==> config.mk <==
export PLATFORM = ihp-sg13g2
export DESIGN_NAME = reaction_ctrl
export DESIGN_NICKNAME = d
export VERILOG_FILES = /design/src/rtl/reaction_ctrl.sv
export SDC_FILE = /design/constraint.sdc
export NUM_CORES = 1
export LEC_CHECK = 0
export ABC_AREA = 1
export ABC_CLOCK_PERIOD_IN_PS = 1200
export BUFFER_PORTS_ARGS = -buffer_cell sg13g2_buf_2
export CORE_ASPECT_RATIO = 0.9
export CORE_MARGIN = 20
export CORE_UTILIZATION = 35
export CTS_CLUSTER_SIZE = 8
export DETAILED_ROUTE_END_ITERATION = 16
export GPL_ROUTABILITY_DRIVEN = 0
export PLACE_DENSITY = 0.55
export SLEW_MARGIN = 0
export SYNTH_ARGS = -nofsm -noshare
export SYNTH_HDL_FRONTEND = slang
export SYNTH_SLANG_ARGS = --single-unit
==> constraint.sdc <==
create_clock -name clk -period 1.2 [get_ports clk]
set_input_delay 0.12 -clock clk [delete_from_list [all_inputs] [get_ports clk]]
set_output_delay 0.12 -clock clk [all_outputs]
set_load 0.01 [all_outputs]
==> src/rtl/reaction_ctrl.sv <==
// Reaction-timer sequencer: trigger -> random hold-off -> LED/timing -> result.
// Tracks its own ms count to flag early presses (cheat) and timeouts.
module reaction_ctrl #(
    parameter int unsigned MIN_DELAY = 500,
    parameter int unsigned RAND_BITS = 11,
    parameter int unsigned TIMEOUT   = 9999,
    parameter logic [15:0] LFSR_SEED = 16'hACE1
) (
    input  logic        clk,
    input  logic        rst_n,
    input  logic        tick_ms,
    input  logic        trigger,
    input  logic        response,
    output logic        start_counting,
    output logic        end_counting,
    output logic        led_on,
    output logic        busy,
    output logic        result_valid,
    output logic        timeout,
    output logic        cheat,
    output logic [15:0] elapsed_ms
);

    typedef enum logic [2:0] {
        S_IDLE   = 3'd0,
        S_ARM    = 3'd1,
        S_TIMING = 3'd2,
        S_DONE   = 3'd3,
        S_CHEAT  = 3'd4
    } state_t;

    localparam logic [15:0] MIN_DELAY_W = 16'(MIN_DELAY);
    localparam logic [15:0] TIMEOUT_W   = 16'(TIMEOUT);
    localparam logic [15:0] RAND_MASK   = 16'((64'd1 << RAND_BITS) - 64'd1);
    localparam logic [15:0] LFSR_TAPS   = 16'hB400;

    state_t      state;
    state_t      state_nxt;
    logic [15:0] lfsr;
    logic [15:0] lfsr_nxt;
    logic [15:0] delay_cnt;
    logic [15:0] delay_nxt;
    logic [15:0] elapsed_nxt;
    logic        trig_prev;
    logic        resp_prev;
    logic        trig_edge;
    logic        resp_edge;
    logic        start_nxt;
    logic        end_nxt;
    logic        led_nxt;
    logic        busy_nxt;
    logic        valid_nxt;
    logic        timeout_nxt;
    logic        cheat_nxt;

    assign trig_edge = trigger & ~trig_prev;
    assign resp_edge = response & ~resp_prev;

    // Right-shifting Galois LFSR; a nonzero seed keeps it out of the all-zero lock-up.
    assign lfsr_nxt = (lfsr >> 1) ^ (lfsr[0] ? LFSR_TAPS : 16'h0000);

    always_comb begin
        state_nxt   = state;
        delay_nxt   = delay_cnt;
        elapsed_nxt = elapsed_ms;
        start_nxt   = 1'b0;
        end_nxt     = 1'b0;
        valid_nxt   = result_valid;
        timeout_nxt = timeout;
        cheat_nxt   = cheat;

        case (state)
            S_IDLE, S_DONE, S_CHEAT: begin
                // A response edge coinciding with the trigger is simply ignored here.
                if (trig_edge) begin
                    state_nxt   = S_ARM;
                    delay_nxt   = MIN_DELAY_W + (lfsr & RAND_MASK);
                    valid_nxt   = 1'b0;
                    timeout_nxt = 1'b0;
                    cheat_nxt   = 1'b0;
                end
            end

            S_ARM: begin
                if (resp_edge) begin
                    state_nxt = S_CHEAT;
                    cheat_nxt = 1'b1;
                end else if (tick_ms) begin
                    delay_nxt = delay_cnt - 16'd1;
                    if (delay_cnt <= 16'd1) begin
                        state_nxt   = S_TIMING;
                        delay_nxt   = 16'd0;
                        elapsed_nxt = 16'd0;
                        start_nxt   = 1'b1;
                    end
                end
            end

            S_TIMING: begin
                if (resp_edge) begin
                    state_nxt   = S_DONE;
                    end_nxt     = 1'b1;
                    valid_nxt   = 1'b1;
                    timeout_nxt = 1'b0;
                end else if (tick_ms) begin
                    elapsed_nxt = elapsed_ms + 16'd1;
                    if (elapsed_ms >= TIMEOUT_W - 16'd1) begin
                        elapsed_nxt = TIMEOUT_W;
                        state_nxt   = S_DONE;
                        end_nxt     = 1'b1;
                        valid_nxt   = 1'b1;
                        timeout_nxt = 1'b1;
                    end
                end
            end

            default: begin
                state_nxt = S_IDLE;
            end
        endcase

        led_nxt  = (state_nxt == S_TIMING);
        busy_nxt = (state_nxt == S_ARM) || (state_nxt == S_TIMING);
    end

    // Every output is a flop so the LED and strobes are glitch-free and aligned.
    always_ff @(posedge clk or negedge rst_n) begin
        if (!rst_n) begin
            state          <= S_IDLE;
            lfsr           <= LFSR_SEED;
            delay_cnt      <= 16'd0;
            elapsed_ms     <= 16'd0;
            trig_prev      <= 1'b0;
            resp_prev      <= 1'b0;
            start_counting <= 1'b0;
            end_counting   <= 1'b0;
            led_on         <= 1'b0;
            busy           <= 1'b0;
            result_valid   <= 1'b0;
            timeout        <= 1'b0;
            cheat          <= 1'b0;
        end else begin
            state          <= state_nxt;
            lfsr           <= lfsr_nxt;
            delay_cnt      <= delay_nxt;
            elapsed_ms     <= elapsed_nxt;
            trig_prev      <= trigger;
            resp_prev      <= response;
            start_counting <= start_nxt;
            end_counting   <= end_nxt;
            led_on         <= led_nxt;
            busy           <= busy_nxt;
            result_valid   <= valid_nxt;
            timeout        <= timeout_nxt;
            cheat          <= cheat_nxt;
        end
    end

endmodule
==> results of run 1 <==
-- worst max-delay path: stages --
cell and delay [ps]:
dlygate4sd3_1 360, buf_2 80, nor2b_2 110, nor2b_1 90, nand4_1 190, nand2_2 110, buf_1 100, nand3_1 80
nor2b_1 100, nor2_2 50
-- logic make-up (layout without fill, tap and decap cells) --
group | count (synthesis) | count (layout) | share of synthesized area [%]
buffers and inverters | 54 | 165 | 6.233
and+or+nand+nor | 172 | 172 | 26.99
DFF | 58 | 58 | 54.53
AOI/OAI and AO/OA | 59 | 59 | 10.72
other | 1 | 2 | 0.1393
xor gates and xnor gates | 5 | 5 | 1.393
-- Yosys cell counts, types with 2 or more instances --
cell      number  area, um^2
nor2b_1        7       63.50
xor2_1         3       43.55
inv_1         45       244.9
nor2_2         8       87.09
o21ai_1       30       272.2
and2_1         3       27.22
nand4_1        2       21.77
xnor2_1        2       29.03
a21o_1         3       38.10
buf_1          2       14.52
nand2_2        4       43.55
nor3_2         4       65.32
dfrbpq_1      58        2841
nor2_1        36       261.3
nor3_1         7       63.50
buf_2          2       18.14
nand2_1       81       587.9
nand2b_1       8       72.58
a22oi_1        7       75.94
a21oi_1       19       172.4
nand3_1       11       99.79
inv_2          2       14.52
inv_4          3       32.66
-- layer usage --
metal / wire, um / global-route usage (%) / up-vias
Metal2: 5017 / 12.05 / 1167
Metal4: 93 / 0 / 0
Metal5: 0 / 0 / -
Metal3: 4572 / 9.005 / 33
Metal1: - / - / 1376
-- worst max-delay path by stage --
stage                                  to  slack [ps]  cells past startpoint                      from
2_1_floorplan  elapsed_ms[12]$_DFFE_PN0P_          20                      9        state[0]$_DFF_PN0_
3_3_place_gp     delay_cnt[8]$_DFFE_PN0P_          20                     12  delay_cnt[5]$_DFFE_PN0P_
3_5_place_dp   elapsed_ms[12]$_DFFE_PN0P_         -30                     10  delay_cnt[5]$_DFFE_PN0P_
4_1_cts        elapsed_ms[12]$_DFFE_PN0P_          -1                      9        state[0]$_DFF_PN0_
5_1_grt        elapsed_ms[13]$_DFFE_PN0P_         -50                      7  delay_cnt[4]$_DFFE_PN0P_
6_report       elapsed_ms[12]$_DFFE_PN0P_          30                     10                  response
-- power breakdown --
group	switching, mW	total, mW	internal, mW
clock	0.582	1.60	1.02
sequential	0.157	3.16	3.00
combinational	0.697	1.21	0.511
-- per-stage QoR --
step	instance area, um^2	instances	worst slack (ps)	TNS (ps)	power (mW)
finish	6452	461	29.06	0	5.964
global route	6452	461	-52.50	-295.4	6.244
CTS	6260	447	-1.305	-1.305	5.879
detailed placement	5799	422	-28.05	-83.84	4.260
global placement	5799	422	20.63	0	4.249
floorplan	5218	350	21.85	0	3.823
-- what timing repair did --
item	in CTS	in global routing
hold endpoints to repair	2	0
endpoints found under the setup margin	9	32
setup buffers	0	14
resized for setup	1	31
hold buffers	2	0
pin swaps	1	16
cloned	0	0
-- layout make-up --
class | instances | area (um^2)
clock inverters | 6 | 32.66
inverters | 50 | 297.6
clock buffers | 17 | 391.9
repair buffers | 92 | 756.6
tie cells | 2 | 14.52
flip-flops and latches | 58 | 2854
multi-input cells | 236 | 2105
fillers | 869 | 7597
-- registers in the layout, summed over array words and instances (netlist names) --
register	cells
delay_cnt	16
end_counting	1
resp_prev	1
cheat	1
start_counting	1
state	3
trig_prev	1
elapsed_ms	14
busy	1
result_valid	1
led_on	1
lfsr	16
timeout	1
==> key figures, run 1 <==
Clock tree
  – Clk sinks: 58
  – Max Buffers Root-to-Sink: 2
  – Root buffer cell: buf_4
  – Clock latency on the worst-skew pair: ~330 ps
  – CTS Buf Count: 17
  – CTS tree: done
  – H-tree depth: 4
  – Clk slew on worst S/H paths: 30 ps

Run status
  – Failing checks: max-fanout violations
  – Result of the run: complete, but fails checks

Hold path
  – Hold EP: start_counting$_DFF_PN0_
  – Hold Path Depth: 3
  – Min-delay worst type: input pin to register
  – Beginning of the worst hold path: tick_ms

Place
  – IO buf count: 25
  – HPWL after DPL: 7163 um

Floorplan
  – # rows: 29
  – Die Wd: 168.6 um
  – Die Ht: around 160 um
  – Initial Utilization: 37.09%
  – Num ports: 28
  – Die area: 26260 um^2
  – Tap cells: 0
  – Core ar.: around 14000 um^2

Synthesis
  – Cell area after synthesis: ~5200 um^2
  – Yosys warnings: 1
  – Synth cell types: 25
  – Cells after synthesis: 349
  – Register area share after synthesis: between 50% and 60%
  – Prevailing post-synth register cell: dfrbpq_1
  – Seq cells post-synth: 58
  – Avg Cell Area, Syn: 14.93 um^2

Global route
  – First-pass GRT wire length: 15100 um
  – Initial antenna violation count: 0
  – Vias in the first global route: between 2000 and 3000
  – GRT Util Overall: 5.178%
  – Grt ovf: 0
  – Largest net degree at the start of global routing: 17

STA
  – Final setup vio count: 0
  – Hold Vio Cnt, Final: 0
  – Worst Clk Skew: 5.756 ps
  – Pins Over Slew Limit: 0
  – Post-layout min period: 1171 ps
  – Max Clk Rate: 854.0 MHz
  – Max-fanout violation count: 1
  – RSZ-0062 raised after global routing: yes
  – Slew Limit Headroom: between 90% and 100%
  – Hold_ws: 25.32 ps
  – Tightest Pin Transition: 247.8 ps
  – Fin crit share: 97.58%

Layout
  – Most common cell after layout, fill and taps aside: nand2_1
  – Area Growth Syn to Fin: 23.82%
  – Nets: ~460
  – Post-Route Utilization: 45.93%
  – Most frequent cells in the layout: nand2_1 (75), buf_1 (54), dfrbpq_1 (51)
  – Antenna diodes: 0
  – Share of layout cells above drive strength 1: between 20% and 30%

Drt
  – Via-to-Cell Ratio: 5.588
  – DRC errors left: 0
  – Total Wirelength: 9683 um
  – DRT iter0 DRCs: 89
  – Post-DRT Antenna Nets: 0
  – Drt wl/cell: 21.00 um
  – Vias: between 2000 and 3000
  – TritonRoute pass-1 iters: 4

Setup path
  – Data required, critical path: approximately 1400 ps
  – Crit path max fanout: 5
  – Reg-to-reg endpoint: elapsed_ms[12]$_DFFE_PN0P_
  – R2R depth: 9
  – Crit end category: register
  – CP Launch Type: input pin
  – CP arrival: around 1400 ps
  – Kind of critical path: input pin to register
  – R2r setup slk: 30 ps
  – RR Startpoint: state[0]$_DFF_PN0_

Power and ir drop
  – Peak VDD IR: 10430 uV
  – Pleak: a little over 500 nW
  – Pwr dens: ~920 nW/um^2

Run
  – Max Cap Violations: 0
No activity file was read; power rests on OpenSTA's default activity.
==> inputs of run 2 (changes only) <==
ABC_CLOCK_PERIOD_IN_PS = 1100   (was 1200)
PLACE_DENSITY = 0.53   (was 0.55)
clock period = 1.1 ns   (was 1.2 ns; I/O delays follow)
==> run 2 against run 1 <==
Effect of this change:
- the flow finishes with violations (max-fanout violations, negative setup slack)
- clock skew fell by 2.5 ps
- worst hold slack got worse by 8.6 ps
- register-to-register slack got worse by 50 ps
- critical path type is now register to register
- highest routed layer unchanged
==> key figures, run 2 (synthesis gave the netlist of run 1 again) <==
Setup path
  – Data required, critical path: 1310 ps
  – Kind of critical path: register to register
  – RR Startpoint: delay_cnt[6]$_DFFE_PN0P_
  – Critical Path Source: delay_cnt[6]$_DFFE_PN0P_
  – CP Launch Type: register
  – Crit end category: register
  – Crit path max fanout: 3
  – CP arrival: 1340 ps

Place
  – IO buf count: 25
  – Dpl ws: -62.21 ps
  – HPWL after DPL: 7377 um
  – DP Area: ~6100 um^2

Floorplan
  – Tap cells: 0
  – Die area: 26260 um^2
  – Die Wd: 168.6 um
  – Core ar.: 14050 um^2
  – # rows: 29
  – Num ports: 28
  – Initial Utilization: roughly 37%
  – Die Ht: between 150 and 200 um

Power and ir drop
  – Overall power: 6.802 mW
  – Peak VDD IR: 8007 uV
  – Clock power share: 25.4%
  – Sw Pwr: 1.652 mW
  – Pwr dens: approximately 970 nW/um^2
  – Net Sw Frac: 24.28%
  – Combinational fraction of design power: 24.6%
  – Power Internal: 5.150 mW
  – Pleak: 477.1 nW
  – Seq pwr share: 50.1%

Hold path
  – Min-delay worst type: input pin to register
  – Beginning of the worst hold path: tick_ms

Drt
  – Vias: 2634
  – TritonRoute pass-1 iters: 4
  – DRC errors left: 0
  – Post-DRT Antenna Nets: 0
  – WL Metal4: 56 um
  – Via-to-Cell Ratio: 5.237
  – DRT iter0 DRCs: 95
  – WL Metal2: 5509 um
  – Drt wl/cell: 19.98 um
  – Metal3 routed WL: between 4000 and 5000 um
  – Total Wirelength: slightly above 10000 um

STA
  – Slew Limit Headroom: between 90 and 100%
  – Fin crit share: 102.3%
  – Hold Vio Cnt, Final: 0
  – Total negative slack: -59.57 ps
  – Worst Clk Skew: 3.236 ps
  – Final setup vio count: 5
  – RSZ-0062 raised after global routing: yes
  – Fin worst setup slack: -25.24 ps
  – Pins Over Slew Limit: 0
  – Max Clk Rate: slightly below 900 MHz
  – Max-fanout violation count: 1
  – Tightest Pin Transition: roughly 230 ps
  – Post-layout min period: 1125 ps

Global route
  – First-pass GRT wire length: 15960 um
  – Initial antenna violation count: 0
  – Largest net degree at the start of global routing: 17
  – Vias in the first global route: around 2800
  – Grt ovf: 0
  – GRT Util Overall: about 5.4%

Layout
  – Most common cell after layout, fill and taps aside: buf_1
  – Area Growth Syn to Fin: 35.20%
  – Antenna diodes: 0
  – Most frequent cells in the layout: buf_1 (83), nand2_1 (55), dfrbpq_1 (52)
  – Share of layout cells above drive strength 1: 29.82%
  – Nets: 504
  – Final Cell Area: 7045 um^2
  – Leading registers by flop count: delay_cnt: 16 flops, lfsr: 16 flops, elapsed_ms: 14 flops

Run status
  – Failing checks: max-fanout violations, negative setup slack
  – Result of the run: complete, but fails checks

Clock tree
  – Clk sinks: 58
  – Clock latency on the worst-skew pair: 330 ps
  – Clk slew on worst S/H paths: around 30 ps
  – H-tree depth: 4
  – Root buffer cell: buf_4
  – CTS Buf Count: 17
  – Max Buffers Root-to-Sink: 2
  – CTS tree: done

Run
  – Max Cap Violations: 0
[run 2: cell types whose count changed in the layout (fill, tap and decap cells not counted), sizes merged]
cell and change:
buf +42
[run 2: worst paths after layout]
path / to / slack, ps / depth (start not counted)
setup / recovery: delay_cnt[14]$_DFFE_PN0P_ / -30 / 9
hold reg to reg: lfsr[8]$_DFF_PN0_ / 210 / 0
setup reg to reg: delay_cnt[14]$_DFFE_PN0P_ / -30 / 9
max in group asynchronous: elapsed_ms[10]$_DFFE_PN0P_ / 740 / 3
hold / removal: start_counting$_DFF_PN0_ / 20 / 3
min in group asynchronous: led_on$_DFF_PN0_ / 40 / 1
[run 2: power by group through the flow]
stage / Clock [mW] / Sequential (mW) / Combinational (mW)
6_report: 1.72 / 3.41 / 1.67
3_5_place_dp: 0 / 3.40 / 1.43
2_1_floorplan: 0 / 3.45 / 0.738
5_1_grt: 1.85 / 3.43 / 1.86
3_3_place_gp: 0 / 3.40 / 1.42
4_1_cts: 1.76 / 3.39 / 1.51
[run 2: cell type report]
cell class,instances,area (um^2)
Clock buffer,17,391.9
Clock inverter,6,32.66
Fill cell,843,7004
Inverter,50,306.6
Multi-Input combinational cell,236,2244
Sequential cell,58,2852
Tie cell,2,14.52
Timing Repair Buffer,134,1203
[run 2: repair_timing]
item                                   CTS  global route
cloned                                   0             0
gates resized for setup                 12            63
setup endpoints to repair               24            36
pin swaps                                9            26
hold buffers                             2             0
setup buffers                           12            12
endpoints found under the hold margin    2             0
[run 2: critical path, stage by stage, from the launching register on]
cell and delay, ps:
dfrbpq_1 180, nor2_2 70, nand2_2 80, buf_1 80, nor3_2 110, nand2b_1 110
nor2_2 90, nand3_1 130, nand2b_1 110, nand2_1 40
[run 2: stage by stage]
step	cells	hold WS, ps	util (%)
global placement	459	197.6	43.77
global route	503	15.01	50.15
detailed placement	459	198.1	43.77
floorplan	350	142.2	-
finish	503	16.76	50.15
CTS	496	1.313	47.98
[run 2: routing by layer]
metal	share of wire [%]	GRT usage, %	up-vias
Metal5	0	0	-
Metal4	0.56	0	0
Metal3	45	9.297	18
Metal2	55	12.59	1158
Metal1	-	-	1458
